[src/rtl/escalonador_ula.sv]
// Round-robin arbiter sharing one combinational ALU between two requesters; response two cycles after transfer.
// One operation in flight at a time: requesters see ready only while idle, and the response holds until consumed.
module escalonador_ula #(
  parameter bit PRIO_INICIAL = 1'b0
) (
  input  logic        clock,
  input  logic        reset,
  input  logic        req0_valid,
  output logic        req0_ready,
  input  logic [3:0]  req0_op,
  input  logic [31:0] req0_a,
  input  logic [31:0] req0_b,
  input  logic        req1_valid,
  output logic        req1_ready,
  input  logic [3:0]  req1_op,
  input  logic [31:0] req1_a,
  input  logic [31:0] req1_b,
  output logic        resp0_valid,
  input  logic        resp0_ready,
  output logic        resp1_valid,
  input  logic        resp1_ready,
  output logic [31:0] resp_result,
  output logic        resp_zero,
  output logic [3:0]  ctrlULA,
  output logic [31:0] entradaA,
  output logic [31:0] entradaB,
  input  logic [31:0] saida,
  input  logic        zero
);

  typedef enum logic [1:0] {OCIOSO, EXECUTA, RESPONDE} estado_t;

  estado_t estado;
  logic    prio;
  logic    id;
  logic    pronto;
  logic    vence1;
  logic    transf;
  logic    resp_hs;

  // pronto keeps both readies low for the first cycle after reset is released
  assign vence1     = req1_valid && (!req0_valid || prio);
  assign req0_ready = (estado == OCIOSO) && pronto && req0_valid && !vence1;
  assign req1_ready = (estado == OCIOSO) && pronto && vence1;
  assign transf     = req0_ready || req1_ready;
  assign resp_hs    = (resp0_valid && resp0_ready) || (resp1_valid && resp1_ready);

  always_ff @(posedge clock) begin
    if (!reset) begin
      estado      <= OCIOSO;
      prio        <= PRIO_INICIAL;
      id          <= 1'b0;
      pronto      <= 1'b0;
      resp0_valid <= 1'b0;
      resp1_valid <= 1'b0;
      resp_result <= '0;
      resp_zero   <= 1'b0;
      ctrlULA     <= '0;
      entradaA    <= '0;
      entradaB    <= '0;
    end else begin
      pronto <= 1'b1;
      case (estado)
        OCIOSO: begin
          if (transf) begin
            // the ALU-facing registers double as the operation latch
            id       <= vence1;
            ctrlULA  <= vence1 ? req1_op : req0_op;
            entradaA <= vence1 ? req1_a  : req0_a;
            entradaB <= vence1 ? req1_b  : req0_b;
            estado   <= EXECUTA;
          end
        end
        EXECUTA: begin
          resp_result <= saida;
          resp_zero   <= zero;
          ctrlULA     <= '0;
          entradaA    <= '0;
          entradaB    <= '0;
          resp0_valid <= !id;
          resp1_valid <= id;
          estado      <= RESPONDE;
        end
        RESPONDE: begin
          if (resp_hs) begin
            resp0_valid <= 1'b0;
            resp1_valid <= 1'b0;
            prio        <= !id;
            estado      <= OCIOSO;
          end
        end
        default: estado <= OCIOSO;
      endcase
    end
  end

endmodule

[config.mk]
export PLATFORM = ihp-sg13g2
export DESIGN_NAME = escalonador_ula
export DESIGN_NICKNAME = d
export VERILOG_FILES = /design/src/rtl/escalonador_ula.sv
export SDC_FILE = /design/constraint.sdc
export NUM_CORES = 1
export LEC_CHECK = 0
export BUFFER_PORTS_ARGS = -buffer_cell sg13g2_buf_4
export CAP_MARGIN = 10
export CORE_MARGIN = 20
export CORE_UTILIZATION = 45
export CTS_BUF_LIST = sg13g2_buf_8
export DETAILED_ROUTE_END_ITERATION = 16
export MAX_ROUTING_LAYER = Metal4
export PLACE_DENSITY = 0.87
export SETUP_SLACK_MARGIN = 0.02
export SLEW_MARGIN = 40
export SYNTH_ARGS = -nofsm -noshare
export SYNTH_HDL_FRONTEND = slang
export SYNTH_SLANG_ARGS = --single-unit
export TNS_END_PERCENT = 1
[constraint.sdc]
create_clock -name clock -period 1.31 [get_ports clock]
set_input_delay 0.262 -clock clock [delete_from_list [all_inputs] [get_ports clock]]
set_output_delay 0.262 -clock clock [all_outputs]
set_load 0.02 [all_outputs]
[ihp-sg13g2_excerpts/config.mk]
# Some lines of ihp-sg13g2/config.mk
# A value set with ?= is a default, which the design's own settings replace.
export DONT_USE_CELLS += \
sg13g2_lgcp_1 \
sg13g2_sighold \
sg13g2_slgcp_1 \
sg13g2_dfrbp_2
export MIN_ROUTING_LAYER    ?= Metal2
export MAX_ROUTING_LAYER    ?= Metal5
[ihp-sg13g2_excerpts/tech.lef]
# Some lines of ihp-sg13g2/lef/sg13g2_tech.lef
LAYER Metal1
  TYPE ROUTING ;
  DIRECTION HORIZONTAL ;
  PITCH 0.42 ;
  WIDTH 0.16 ;
END Metal1
LAYER Metal2
  TYPE ROUTING ;
  DIRECTION VERTICAL ;
  PITCH 0.48 ;
  WIDTH 0.20 ;
END Metal2
LAYER Metal3
  TYPE ROUTING ;
  DIRECTION HORIZONTAL ;
  PITCH 0.42 ;
  WIDTH 0.20 ;
END Metal3
LAYER Metal4
  TYPE ROUTING ;
  DIRECTION VERTICAL ;
  PITCH 0.48 ;
  WIDTH 0.20 ;
END Metal4
LAYER Metal5
  TYPE ROUTING ;
  DIRECTION HORIZONTAL ;
  PITCH 0.42 ;
  WIDTH 0.20 ;
END Metal5
# Some lines of ihp-sg13g2/lef/sg13g2_stdcell.lef
SITE CoreSite
  CLASS CORE ;
  SIZE 0.48 BY 3.78 ;
END CoreSite
[ihp-sg13g2_excerpts/setRC.tcl]
# Some lines of ihp-sg13g2/setRC.tcl
# kohm/um and pF/um, for estimates until the routed wires are extracted.
set_layer_rc -layer Metal2 -resistance 2.53519E-03 -capacitance 1.69121E-04
set_layer_rc -layer Metal3 -resistance 1.54329E-03 -capacitance 1.82832E-04
set_layer_rc -layer Metal4 -resistance 6.31424E-04 -capacitance 1.66454E-04
set_layer_rc -layer Metal5 -resistance 6.84051E-04 -capacitance 8.57431E-05
set_wire_rc -signal -resistance 2.07259E-03 -capacitance 1.73072E-04
set_wire_rc -clock -resistance 2.48603E-03 -capacitance 1.44812E-04
[ihp-sg13g2_excerpts/cells.lib]
/* Excerpt of the cell library that the flow read, with its values unchanged. It holds, for a
   selection of cell families, the type with the most instances after synthesis of run 1. It also
   covers part of the worst setup path after layout of run 1. Delay tables are given for some arcs
   of that path. The other tables are samples, cut to their first index points. Everything else is
   left out. */
/* ihp-sg13g2/lib/sg13g2_stdcell_typ_1p20V_25C.lib */
library (sg13g2_stdcell_typ_1p20V_25C) {
  delay_model : table_lookup;
  capacitive_load_unit (1,pf);
  leakage_power_unit : "1pW";
  time_unit : "1ns";
  voltage_unit : "1V";
  input_threshold_pct_fall : 50;
  input_threshold_pct_rise : 50;
  nom_temperature : 25;
  nom_voltage : 1.2;
  output_threshold_pct_fall : 50;
  output_threshold_pct_rise : 50;
  slew_lower_threshold_pct_fall : 20;
  slew_lower_threshold_pct_rise : 20;
  slew_upper_threshold_pct_fall : 80;
  slew_upper_threshold_pct_rise : 80;
  operating_conditions (sg13g2_stdcell_typ_1p20V_25C) {
    process : 1;
    temperature : 25;
    voltage : 1.2;
  }
  lu_table_template (TIMING_DELAY_7x7ds1) {
    variable_1 : input_net_transition;
    variable_2 : total_output_net_capacitance;
  }
  power_lut_template (passive_POWER_7x1ds1) {
    variable_1 : input_transition_time;
  }
  cell (sg13g2_buf_4) {
    area : 14.5152;
    pin (X) {
      direction : "output";
      function : "A";
      timing () {
        related_pin : "A";
        timing_sense : positive_unate;
        timing_type : combinational;
        cell_rise (TIMING_DELAY_7x7ds1) {
          index_1 ("0.0186, 0.0966, 0.174, 0.3294, 0.6408, 1.263, 2.5074");
          index_2 ("0.001, 0.0936, 0.156, 0.2592, 0.432, 0.72, 1.2");
          values ( \
            "0.0708627, 0.146472, 0.190494, 0.262318, 0.382614, 0.582578, 0.915767", \
            "0.112562, 0.189354, 0.233147, 0.305124, 0.425221, 0.625319, 0.958699", \
            "0.142069, 0.221334, 0.264958, 0.336668, 0.456993, 0.657009, 0.989728", \
            "0.186016, 0.270647, 0.313167, 0.384914, 0.504516, 0.704125, 1.03711", \
            "0.250398, 0.343617, 0.387176, 0.458528, 0.576566, 0.774763, 1.10751", \
            "0.343592, 0.452729, 0.497676, 0.567669, 0.685707, 0.882699, 1.21466", \
            "0.476174, 0.609273, 0.659483, 0.731131, 0.84833, 1.04444, 1.3752" \
          );
        }
      }
    }
    pin (A) {
      direction : "input";
      capacitance : 0.00370215;
    }
  }
  cell (sg13g2_dfrbpq_1) {
    area : 48.9888;
    cell_leakage_power : 510.516;
    pin (Q) {
      direction : "output";
      function : "IQ";
      timing () {
        related_pin : "CLK";
        timing_sense : non_unate;
        timing_type : rising_edge;
        cell_rise (TIMING_DELAY_7x7ds1) {
          index_1 ("0.0186, 0.0966, 0.174, 0.3294, 0.6408, 1.263, 2.5074");
          index_2 ("0.001, 0.0234, 0.039, 0.0648, 0.108, 0.18, 0.3");
          values ( \
            "0.156312, 0.221556, 0.264872, 0.336742, 0.456284, 0.655461, 0.98727", \
            "0.193883, 0.259702, 0.303134, 0.374646, 0.494267, 0.693571, 1.02603", \
            "0.219552, 0.28525, 0.328671, 0.400172, 0.519756, 0.718981, 1.05283", \
            "0.258003, 0.323679, 0.367198, 0.438686, 0.558207, 0.75734, 1.0894", \
            "0.313349, 0.378983, 0.422406, 0.494019, 0.613563, 0.812697, 1.14462", \
            "0.389671, 0.455303, 0.498808, 0.570266, 0.689911, 0.889149, 1.22102", \
            "0.492522, 0.55849, 0.601935, 0.673454, 0.793027, 0.992345, 1.32417" \
          );
        }
      }
    }
    pin (CLK) {
      direction : "input";
      capacitance : 0.00276968;
      internal_power () {
        rise_power (passive_POWER_7x1ds1) {
          index_1 ("0.0186, 0.0966, 0.174");
          values ( \
            "0.0110468, 0.0106605, 0.0106869" \
          );
        }
      }
    }
    pin (D) {
      direction : "input";
      capacitance : 0.00141962;
    }
    pin (RESET_B) {
      direction : "input";
      capacitance : 0.00508666;
    }
    ff (IQ,IQN) {
      clear : "RESET_B'";
      clocked_on : "CLK";
      next_state : "D";
    }
  }
  cell (sg13g2_inv_1) {
    area : 5.4432;
    cell_leakage_power : 63.0032;
    pin (Y) {
      direction : "output";
      function : "!(A)";
    }
    pin (A) {
      direction : "input";
      capacitance : 0.00286745;
    }
  }
  cell (sg13g2_o21ai_1) {
    area : 9.072;
    cell_leakage_power : 126.64;
    pin (Y) {
      direction : "output";
      function : "!((A1+A2)*B1)";
    }
    pin (A1) {
      direction : "input";
      capacitance : 0.00337155;
    }
    pin (A2) {
      direction : "input";
      capacitance : 0.0033406;
    }
    pin (B1) {
      direction : "input";
      capacitance : 0.00320963;
    }
  }
}
# ---- Yosys cells after proc, flatten, opt, wreduce, memory -nomap -nowiden
# Index checks and enable logic that the tools add are counted.
dict set report word_totals {
  regBits 108
  mem_count 0
  mem_bits_rw 0
  mem_bits_ro 0
  latchBits 0
}
dict set report op_classes {
  add_sub_neg 0
  n_shift 0
  n_reduce_logical 21
  mul 0
  eq_ne 4
  n_lt_le_gt_ge 0
  muxes 16
  n_div 0
  n_bitwise 0
}
# operator count
set op_table {}
lappend op_table {{$mux 32} 4}
lappend op_table {{$pmux 32 s2} 2}
lappend op_table {{$reduce_and 2->1} 5}
lappend op_table {{$mux 4} 2}
lappend op_table {{$pmux 4 s2} 1}
lappend op_table {{$logic_and 1x1->1} 7}
lappend op_table {{$pmux 2 s3} 1}
lappend op_table {{$mux 2} 2}
lappend op_table {{$ne 2x2->1 const B} 2}
lappend op_table {{$pmux 1 s2} 2}
lappend op_table {{$reduce_bool 2->1} 2}
lappend op_table {{$logic_not 1->1} 3}
lappend op_table {{$logic_or 1x1->1} 3}
lappend op_table {{$eq 2x1->1 const B} 1}
lappend op_table {{$eq 2x2->1 const B} 1}
lappend op_table {{$logic_not 2->1} 1}
lappend op_table {{$mux 1} 2}

# ---- Logic depth before layout (Yosys ltp)
# Gate-level depths: netlist of run 1.
dict set report depth {
  ltp_word 8
  depth_mapped 8
  depth_no_buf 4
}

# ---- Least setup slack after synthesis of run 1
# OpenSTA, ideal clock, no wires.
dict set report synth_timing {
  path_type {input to register}
  startpoint {in req0_valid}
  endpoint {reg id}
  setup_time_ps 119
  arrival_time_ps 1120
  path_buffers 3
  path_stages 7
  setup_slack_ps 71
  path_cell_list {buf_8 > inv_1 > o21ai_1 > buf_2 > buf_8 > nor4_1 > a21o_1}
}
dict set report synth_via {
  elab_cells_between_ends 9
}
# element line_no
set synth_lines {}
lappend synth_lines {{from (decl)} 8} ;# input logic req0_valid,
lappend synth_lines {{$logic_not 1->1} 42} ;# assign vence1 = req1_valid && (!req0_valid || prio);
lappend synth_lines {{$logic_or 1x1->1} 42}
lappend synth_lines {{$logic_and 1x1->1} 42}
lappend synth_lines {{$logic_and 1x1->1} 44} ;# assign req1_ready = (estado == OCIOSO) && pronto && vence1;
lappend synth_lines {{net req1_ready} 14} ;# output logic req1_ready,
lappend synth_lines {{$logic_or 1x1->1} 45} ;# assign transf = req0_ready || req1_ready;
lappend synth_lines {{$reduce_and 2->1 (no line)} n/a}
lappend synth_lines {{to (signal assigned)} 67} ;# id <= vence1;
lappend synth_lines {{to (decl)} 35} ;# logic id;
# The timed path passes the listed nets, and every way through them passes these cells.
# A chain may end at the register's enable or synchronous reset.

# ---- Final worst setup path of run 1
dict set report layout_timing {
  startpoint {reg prio}
  endpoint {out req1_ready}
}
dict set report layout_via {
  elab_chain_len 3
}
# element line_no
set layout_lines {}
lappend layout_lines {{from (decl)} 34} ;# logic prio;
lappend layout_lines {{from (signal assigned)} 88} ;# prio <= !id;
lappend layout_lines {{$logic_or 1x1->1} 42}
lappend layout_lines {{$logic_and 1x1->1} 42}
lappend layout_lines {{$logic_and 1x1->1} 44}
lappend layout_lines {{to (decl)} 14}
# Every way passes these cells.

# ---- Use of the excerpt's cells after synthesis of run 1
# cell_type count total_area_um2
set synth_cell_usage {}
lappend synth_cell_usage {dfrbpq_1 108 5290.8}
lappend synth_cell_usage {o21ai_1 75 680.4}
lappend synth_cell_usage {inv_1 72 391.9}
lappend synth_cell_usage {buf_4 5 72.6}
lappend synth_cell_usage {{types not in the excerpt (17)} 312 3380.2}
lappend synth_cell_usage {{all cells} 572 9815.9}

# ---- Worst setup path after layout of run 1, arc by arc
# With extracted wires. A load is pins plus wire; the timer also models wire resistance, so a delay can differ from the table's value at that load.
dict set report layout_launch {
  path_type {register to output}
  launch_clock_arrival_ns 0.2257
}
# cell_type arc edge_in_out input_wire_delay_ns input_transition_ns load_pF arc_delay_ns out_arrival_ns
set layout_arcs {}
lappend layout_arcs {dfrbpq_1 CLK->Q rise->rise 0.0000 0.0317 0.0144 0.2016 0.4273}
lappend layout_arcs {o21ai_1 A1->Y rise->fall 0.0001 0.0669 0.0104 0.1048 0.5323}
lappend layout_arcs {buf_4 A->X fall->fall 0.0001 0.0802 0.0395 0.1183 0.6506}
lappend layout_arcs {nor4_1 D->Y fall->rise 0.0005 0.0449 0.0089 0.1747 0.8259}
lappend layout_arcs {buf_4 A->X rise->rise 0.0001 0.2028 0.0302 0.1751 1.0011}
dict set report layout_capture {
  arrival_time_ns 1.0020
  required_time_ns 1.0480
  setup_slack_ns 0.0460
}

==> flow_summary.json, run 1 <==
{
  "gr-total-overflow": 0,
  "start_kind": "register",
  "gp_congestion": 0.801,
  "placedCellCount": 991,
  "final_cells": 1012,
  "grt_pass1_vias": 5786,
  "setup_viol": 0,
  "ys_seq_elements": 108,
  "synth_area_leaders": "dfrbpq_1 54%, a221oi_1 10%, nand3b_1 8.9%, o21ai_1 6.9%, nand2_1 5.1%",
  "worst_pin_slew_ns": 0.242,
  "ys_seq_area_share_pct": 53.9,
  "ff_latch_area_sq_mm": 0.00529,
  "placed_cell_area_sq_mm": 0.0148,
  "crit_type": "reg -> out",
  "cts.path.max_buffers": 2,
  "crit_chain": "o21ai_1 -> buf_4 -> nor4_1 -> buf_4",
  "status": "finished, violations left",
  "netlist.area_leader.share_pct": 53.9,
  "cp_data_required_time_ns": 1.05,
  "drv_fanout": 1,
  "wl_mm": 28.3,
  "rsz0062_at_grt": "true",
  "h-tree-depth": 4,
  "cap_viol_max_count": 0,
  "fmax_mhz": 791,
  "die_h_um": 188,
  "layout.nets": 1185,
  "fin_crit_ns": 1.26,
  "fin_crit_sh_pct": 96.5,
  "maxSlewHeadroom_pct": 90.3,
  "final_area_sq_mm": 0.0152,
  "synth_cells": 572,
  "dr.pass1.iters": 4,
  "crit_fanout": 8,
  "clock_sinks": 108,
  "setup_tns_ns": 0,
  "violations": "max-fanout violations",
  "crit_family": "buffers and inverters",
  "io_pins": 280,
  "power_mw": 7.89,
  "drv_slew": 0,
  "netlist_area_sq_mm": 0.00982,
  "routed-via-count": 5454,
  "cts_buffers": 17,
  "insertion_delay_ns": 0.23,
  "grt_max_degree": 17,
  "multi_input_area_sq_mm": 0.00351,
  "cts_tree": "done",
  "cp_num_buf_inv": 2,
  "clk_pin_slew_ns": 0.03,
  "num_rows": 38,
  "setup_slack_ns": 0.0460,
  "wl_per_cell_um": 28.0,
  "viasPerCell": 5.39,
  "p_per_area_mw_per_mm2": 517,
  "die_x_um": 188,
  "hold_viol_final": 0,
  "die_area_sq_mm": 0.0352,
  "worst_path_most_repeated_cell": "buf_4",
  "drc": 0,
  "drive_gt1_share_pct": 31.4,
  "fillerInstances": 975,
  "gr-usage-all-layers_pct": 14.7,
  "num_antenna_cells": 0,
  "synth_warnings": 1,
  "yosysTopAreaCell": "dfrbpq_1",
  "fin_skew_ns": 0.00564,
  "port-buffer-count": 279,
  "syn_area_per_cell_sq_um": 17.2,
  "post-place-ws_ns": 0.0234,
  "p_leak_nw": 496,
  "initialDrtViolationCount": 342,
  "start_util_pct": 46.4,
  "critPathSlowestCell": "dfrbpq_1",
  "root_buffer": "buf_8",
  "num_tap_cells": 0,
  "endpoint_kind": "output port",
  "holdCritPathClass": "in -> reg",
  "ant_nets": 0,
  "dpl.hpwl_mm": 24.4,
  "fin_util_pct": 72.0,
  "yosysUniqueCellTypes": 21,
  "grt_pass1_wl_mm": 42.5,
  "area_growth_pct": 55.3,
  "slowest_delay_ns": 0.20,
  "antenna_found_initial": 0,
  "cp.arrival_ns": 1.00,
  "hold_slack_ns": 0.149,
  "cts_hold_buf": 0,
  "ir_drop_mv": 10.6,
  "fp.coreArea_sq_mm": 0.0212
}
final timing paths:
kind,startpoint,to,slack (ns),depth (start not counted)
worst max register to register,estado[0]$_SDFFE_PN0P_,entradaB[24]$_SDFFE_PN0P_,0.15,6
worst max-delay path,prio$_SDFFE_PN0P_,req1_ready,0.05,4
worst min-delay path,reset,pronto$_DFF_P_,0.15,1
worst min register to register,entradaA[1]$_SDFFE_PN0P_,entradaA[1]$_SDFFE_PN0P_,0.30,2
layout by cell type, fill, tap and decap left out:
| cell | count |
|---|---|
| a21o_1 | 1 |
| a21oi_1 | 36 |
| a221oi_1 | 70 |
| a22oi_1 | 1 |
| and3_1 | 1 |
| buf_1 | 75 |
| buf_2 | 14 |
| buf_4 | 281 |
| buf_8 | 21 |
| dfrbpq_1 | 108 |
| inv_1 | 76 |
| nand2_1 | 69 |
| nand2b_1 | 2 |
| nand3b_1 | 69 |
| nor2_1 | 1 |
| nor2b_2 | 1 |
| nor3_2 | 1 |
| nor4_1 | 1 |
| o21ai_1 | 75 |
| or3_1 | 1 |
| tiehi | 108 |
cells in the mapped netlist, drive strengths merged:
| cell type | instances |
|---|---|
| nor3 | 1 |
| and3 | 1 |
| nand3b | 69 |
| buf | 62 |
| nor2 | 1 |
| a21o | 1 |
| dfrbpq | 108 |
| nand2 | 69 |
| o21ai | 75 |
| inv | 72 |
| a22oi | 1 |
| nor2b | 1 |
| tiehi | 1 |
| a221oi | 70 |
| or3 | 1 |
| nand2b | 2 |
| nor4 | 1 |
| a21oi | 36 |
report_power, final:
| group | internal [mW] | switching [mW] | total, mW |
|---|---|---|---|
| logic | 0.677 | 0.632 | 1.31 |
| clock network | 0.956 | 0.780 | 1.74 |
| registers | 4.76 | 0.0855 | 4.85 |
flip-flops by register name (all words and copies together) (netlist names):
signal / cells
entradaB: 32
resp_result: 32
resp_zero: 1
prio: 1
entradaA: 32
resp0_valid: 1
estado: 2
resp1_valid: 1
id: 1
pronto: 1
ctrlULA: 4
cell families (layout without fill, tap and decap cells):
| logic type | Yosys count | in the layout | synth area share, % |
|---|---|---|---|
| AND/OR/NAND/NOR | 146 | 146 | 14.9 |
| AO/OA/AOI/OAI | 183 | 183 | 20.8 |
| buffers and inverters | 134 | 467 | 10.3 |
| flip-flops | 108 | 108 | 53.9 |
| other | 1 | 108 | 0.0739 |
metal layers:
| metal | share of wire (%) | up-vias | GRT usage, % | wire, um |
|---|---|---|---|---|
| Metal4 | 3.0 | 0 | 0.391 | 860 |
| Metal5 | 0 | - | - | 0 |
| Metal1 | - | 2872 | - | - |
| Metal2 | 48 | 2454 | 24.5 | 13600 |
| Metal3 | 49 | 128 | 18.1 | 13800 |
repair_timing:
action,4_1_cts,5_1_grt
resized for setup,0,4
endpoints found under the setup margin,1,40
setup buffers,0,0
endpoints found under the hold margin,0,0
final cells by class:
class / count / share of cell area [%]
Inverter: 72 / 2.57
Clock inverter: 4 / 0.143
Timing Repair Buffer: 374 / 31.8
Clock buffer: 17 / 2.63
Multi-Input combinational cell: 329 / 23.0
Sequential cell: 108 / 34.7
Tie cell: 108 / 5.14
worst reg2reg max path, stage delays in order, from the launching register on:
cell and delay (ns):
dfrbpq_1 0.23, buf_1 0.16, nand2b_1 0.13, nand2_1 0.10
buf_2 0.15, buf_1 0.19, a221oi_1 0.08
No activity file was read; power rests on OpenSTA's default activity.
==> inputs of run 2 (changes only) <==
- CORE_UTILIZATION: 45 -> 49
- PLACE_DENSITY: 0.87 -> 0.93
==> run 2 against run 1 <==
The flow still finishes with violations (max-fanout violations). Setup slack improved by 0.042 ns. Fmax increased by 3.4%. Sequential power about the same. Register-to-register slack got worse by 0.06 ns. Combinational power about the same. Hold slack got worse by 0.0014 ns. Count of clock-buffer cells in the layout unchanged. Non-clock buffer count increased by 3. Critical path depth increased by 2. Clock power about the same. Total power increased by 0.25%. Die area decreased by 6.5%. Largest cell class unchanged. Largest power group unchanged. Highest routed layer unchanged.
==> flow_summary.json, run 2 (same netlist as run 1, synthesis figures left out) <==
{
  "status": "finished, violations left",
  "violations": "max-fanout violations",
  "insertion_delay_ns": 0.23,
  "crit_start": "estado[0]$_SDFFE_PN0P_",
  "viasPerCell": 5.57,
  "cts_hold_buf": 0,
  "routed-via-count": 5658,
  "clk_pin_slew_ns": 0.03,
  "die_h_um": 182,
  "start_util_pct": 51.1,
  "root_buffer": "buf_8",
  "antenna_found_initial": 0,
  "cp_data_required_time_ns": 1.40,
  "num_antenna_cells": 0,
  "dpl.hpwl_mm": 24.5,
  "num_tap_cells": 0,
  "drv_fanout": 1,
  "drc": 0,
  "hold_start": "reset",
  "die_x_um": 182,
  "endpoint_kind": "register",
  "p_per_area_mw_per_mm2": 518,
  "initialDrtViolationCount": 331,
  "gr-total-overflow": 0,
  "cts_tree": "done",
  "start_kind": "register",
  "fp.coreArea_sq_mm": 0.0192,
  "post-place-ws_ns": 0.0327,
  "mostFrequentLayoutCells": "279 x buf_4, 108 x tiehi, 106 x dfrbpq_1, 85 x buf_1, 76 x inv_1",
  "cap_viol_max_count": 0,
  "top_regs": "entradaA x32, entradaB x32, resp_result x32",
  "layout.nets": 1188,
  "grt_pass1_vias": 5857,
  "setup_tns_ns": 0,
  "wl_mm": 28.9,
  "power_mw": 7.91,
  "wl_per_cell_um": 28.5,
  "fmax_mhz": 818,
  "setup_viol": 0,
  "cts_buffers": 17,
  "holdCritPathClass": "in -> reg",
  "cp.arrival_ns": 1.31,
  "fillerInstances": 752,
  "cts.path.max_buffers": 2,
  "fin_crit_ns": 1.22,
  "placedCellCount": 992,
  "grt_pass1_wl_mm": 42.9,
  "clock_sinks": 108,
  "crit_type": "reg -> reg",
  "r2r_start": "estado[0]$_SDFFE_PN0P_",
  "setup_slack_ns": 0.0879,
  "rsz0062_at_grt": "false",
  "crit_fanout": 8,
  "fin_skew_ns": 0.00470,
  "gp_congestion": 0.764,
  "hold_viol_final": 0,
  "drv_slew": 0,
  "h-tree-depth": 4,
  "port-buffer-count": 279,
  "dr.pass1.iters": 4,
  "num_rows": 36,
  "final_cells": 1015,
  "ir_drop_mv": 10.5,
  "final_common_cell": "buf_4",
  "area_growth_pct": 55.4,
  "fin_crit_sh_pct": 93.3,
  "die_area_sq_mm": 0.0330,
  "hold_slack_ns": 0.147,
  "p_leak_nw": 385,
  "ant_nets": 0,
  "worst_pin_slew_ns": 0.270,
  "drive_gt1_share_pct": 30.8,
  "grt_max_degree": 17,
  "gr-usage-all-layers_pct": 16.1,
  "io_pins": 280,
  "maxSlewHeadroom_pct": 89.2
}
run 2: cell count changes in the layout (fill, tap and decap cells not counted), sizes merged:
cell / change
buf: +3
run 2: worst max-delay path: stages (launching register included):
cell	delay (ns)
dfrbpq_1	0.24
buf_1	0.17
nand2b_1	0.11
nand2_1	0.10
buf_1	0.20
buf_1	0.20
a221oi_1	0.07
run 2: cell type report:
class / instances / area [sq um] / share of cell area, %
Clock buffer: 17 / 401 / 2.63
Clock inverter: 4 / 21.8 / 0.143
Inverter: 72 / 392 / 2.57
Multi-Input combinational cell: 329 / 3520 / 23.1
Sequential cell: 108 / 5290 / 34.7
Tie cell: 108 / 784 / 5.14
Timing Repair Buffer: 377 / 4840 / 31.7
run 2: power breakdown:
part | switching, mW | internal (mW) | total (mW)
Clock | 0.788 | 0.956 | 1.74
Combinational | 0.642 | 0.671 | 1.31
Sequential | 0.0926 | 4.76 | 4.85
run 2: metrics by stage:
stage	cell area, sq um	utilization, %
2_1_floorplan	10600	-
6_report	15300	79.5
4_1_cts	15200	79.4
5_1_grt	15300	79.5
3_5_place_dp	14800	77.1
3_3_place_gp	14800	77.1
run 2: worst paths after layout:
kind,endpoint,slack (ns),cells after the start
hold reg to reg,resp_result[4]$_SDFFE_PN0P_,0.30,2
setup / recovery,entradaB[6]$_SDFFE_PN0P_,0.09,6
hold / removal,pronto$_DFF_P_,0.15,1
setup reg to reg,entradaB[6]$_SDFFE_PN0P_,0.09,6
run 2: metal layers:
metal / vias up / track usage (%) / wire, um / share of wire (%)
Metal1: 2886 / - / - / -
Metal2: 2600 / 28.7 / 14500 / 50
Metal4: 0 / 0.217 / 987 / 3.4
Metal5: - / - / 0 / 0
Metal3: 172 / 18.5 / 13400 / 46
run 2: timing repair:
item / in CTS / in global routing
endpoints found under the setup margin: 1 / 16
setup buffers: 0 / 2
resized for setup: 1 / 2
pin swaps: 0 / 2
==> inputs of run 3 (changes only) <==
--- a/constraint.sdc
+++ b/constraint.sdc
@@ -3,2 +3,2 @@
 set_output_delay 0.262 -clock clock [all_outputs]
-set_load 0.02 [all_outputs]
+set_load 0.005 [all_outputs]
==> run 3 against run 2 <==
The run still ends with max-fanout violations unresolved. Final cell count is 0.30% lower. Clock power hardly changed. Die area stayed put. Critical endpoint is now req1_ready. Highest routed layer unchanged.
==> flow_summary.json, run 3 (same netlist as run 1, synthesis figures left out) <==
{
  "hold_viol_final": 0,
  "p_per_area_mw_per_mm2": 509,
  "root_buffer": "buf_8",
  "fin_crit_sh_pct": 94.9,
  "fp.coreArea_sq_mm": 0.0192,
  "fmax_mhz": 804,
  "num_tap_cells": 0,
  "setup_viol": 0,
  "crit_fanout": 3,
  "cts_hold_buf": 0,
  "gp_congestion": 0.776,
  "wl_metal2_mm": 14.7,
  "wl_metal3_mm": 13.3,
  "cp_data_required_time_ns": 1.05,
  "area_growth_pct": 55.9,
  "placedCellCount": 990,
  "grt_pass1_wl_mm": 43.4,
  "die_area_sq_mm": 0.0330,
  "endpoint_kind": "output port",
  "grt_max_degree": 17,
  "routed-via-count": 5604,
  "drv_fanout": 1,
  "cp_num_buf_inv": 1,
  "crit_type": "reg -> out",
  "die_h_um": 182,
  "crit_family": "simple AND/OR/NAND/NOR gates",
  "dr.pass1.iters": 4,
  "viasPerCell": 5.54,
  "top_regs": "entradaA x32, entradaB x32, resp_result x32",
  "wl_per_cell_um": 28.6,
  "status": "finished, violations left",
  "initialDrtViolationCount": 318,
  "mostFrequentLayoutCells": "281 x buf_4, 108 x tiehi, 107 x dfrbpq_1, 76 x inv_1, 75 x o21ai_1",
  "dpl.hpwl_mm": 24.3,
  "cp.arrival_ns": 0.98,
  "insertion_delay_ns": 0.23,
  "num_antenna_cells": 0,
  "num_rows": 36,
  "cts_buffers": 17,
  "antenna_found_initial": 0,
  "gr-total-overflow": 0,
  "start_kind": "register",
  "maxSlewHeadroom_pct": 89.1,
  "worst_pin_slew_ns": 0.272,
  "critPathSlowestCell": "nor4_1",
  "p_leak_nw": 379,
  "ir_drop_mv": 8.05,
  "hold_slack_ns": 0.147,
  "start_util_pct": 51.1,
  "ant_nets": 0,
  "rsz0062_at_grt": "true",
  "cts_tree": "done",
  "wl_mm": 29.0,
  "port-buffer-count": 279,
  "h-tree-depth": 4,
  "fin_skew_ns": 0.00535,
  "grt_pass1_vias": 5940,
  "slowest_delay_ns": 0.23,
  "violations": "max-fanout violations",
  "gr-usage-all-layers_pct": 16.2,
  "final_common_cell": "buf_4",
  "layout.nets": 1185,
  "drive_gt1_share_pct": 31.5,
  "die_x_um": 182,
  "io_pins": 280,
  "wl_metal4_um": 911,
  "drv_slew": 0,
  "final_cells": 1012,
  "holdCritPathClass": "in -> reg",
  "cts.path.max_buffers": 2,
  "fin_crit_ns": 1.24,
  "drc": 0,
  "cap_viol_max_count": 0,
  "crit_chain": "o21ai_1 -> nor4_1 -> buf_4",
  "clock_sinks": 108,
  "clk_pin_slew_ns": 0.03
}
-- run 3: report_power, final --
group          internal [mW]  switching (mW)
registers               4.76          0.0888
logic                  0.683           0.520
clock network          0.956           0.786
total                   6.40            1.40
-- run 3: worst paths after layout --
path                                 end                   startpoint  cells after the start  slack [ns]
max                           req1_ready            prio$_SDFFE_PN0P_                      3        0.07
min                       pronto$_DFF_P_                        reset                      1        0.15
max reg2reg    entradaA[15]$_SDFFE_PN0P_            prio$_SDFFE_PN0P_                      5        0.11
min reg2reg  resp_result[1]$_SDFFE_PN0P_  resp_result[1]$_SDFFE_PN0P_                      2        0.30
-- run 3: routing by layer --
metal / part of all wire [%] / GRT usage [%] / vias to the layer above
Metal5: 0 / - / -
Metal4: 3.1 / 0.136 / 0
Metal3: 46 / 18.7 / 156
Metal2: 51 / 28.9 / 2572
Metal1: - / - / 2876
-- run 3: final cells by class --
cell class,instances,area [sq um]
clock buffer,17,401
clock inverter,4,21.8
fill,765,3900
inverter,72,392
multi-input combinational,329,3510
sequential,108,5290
tie,108,784
timing repair buffer,374,4900
-- run 3: timing repair --
| item | CTS | global route |
|---|---|---|
| resized for setup | 2 | 1 |
| setup buffers | 1 | 0 |
| setup endpoints to repair | 1 | 2 |
-- run 3: stage by stage --
stage	setup TNS [ns]	power, mW	util [%]	cell area [sq um]	setup slack [ns]
4_1_cts	0	7.81	79.7	15300	0.0453
5_1_grt	-0.00425	8.03	79.7	15300	-0.00425
3_5_place_dp	-0.0663	6.07	77.4	14900	-0.0420
2_1_floorplan	0	5.32	-	10600	0.283
3_3_place_gp	0	6.04	77.4	14900	0.0492
6_report	0	7.79	79.7	15300	0.0665
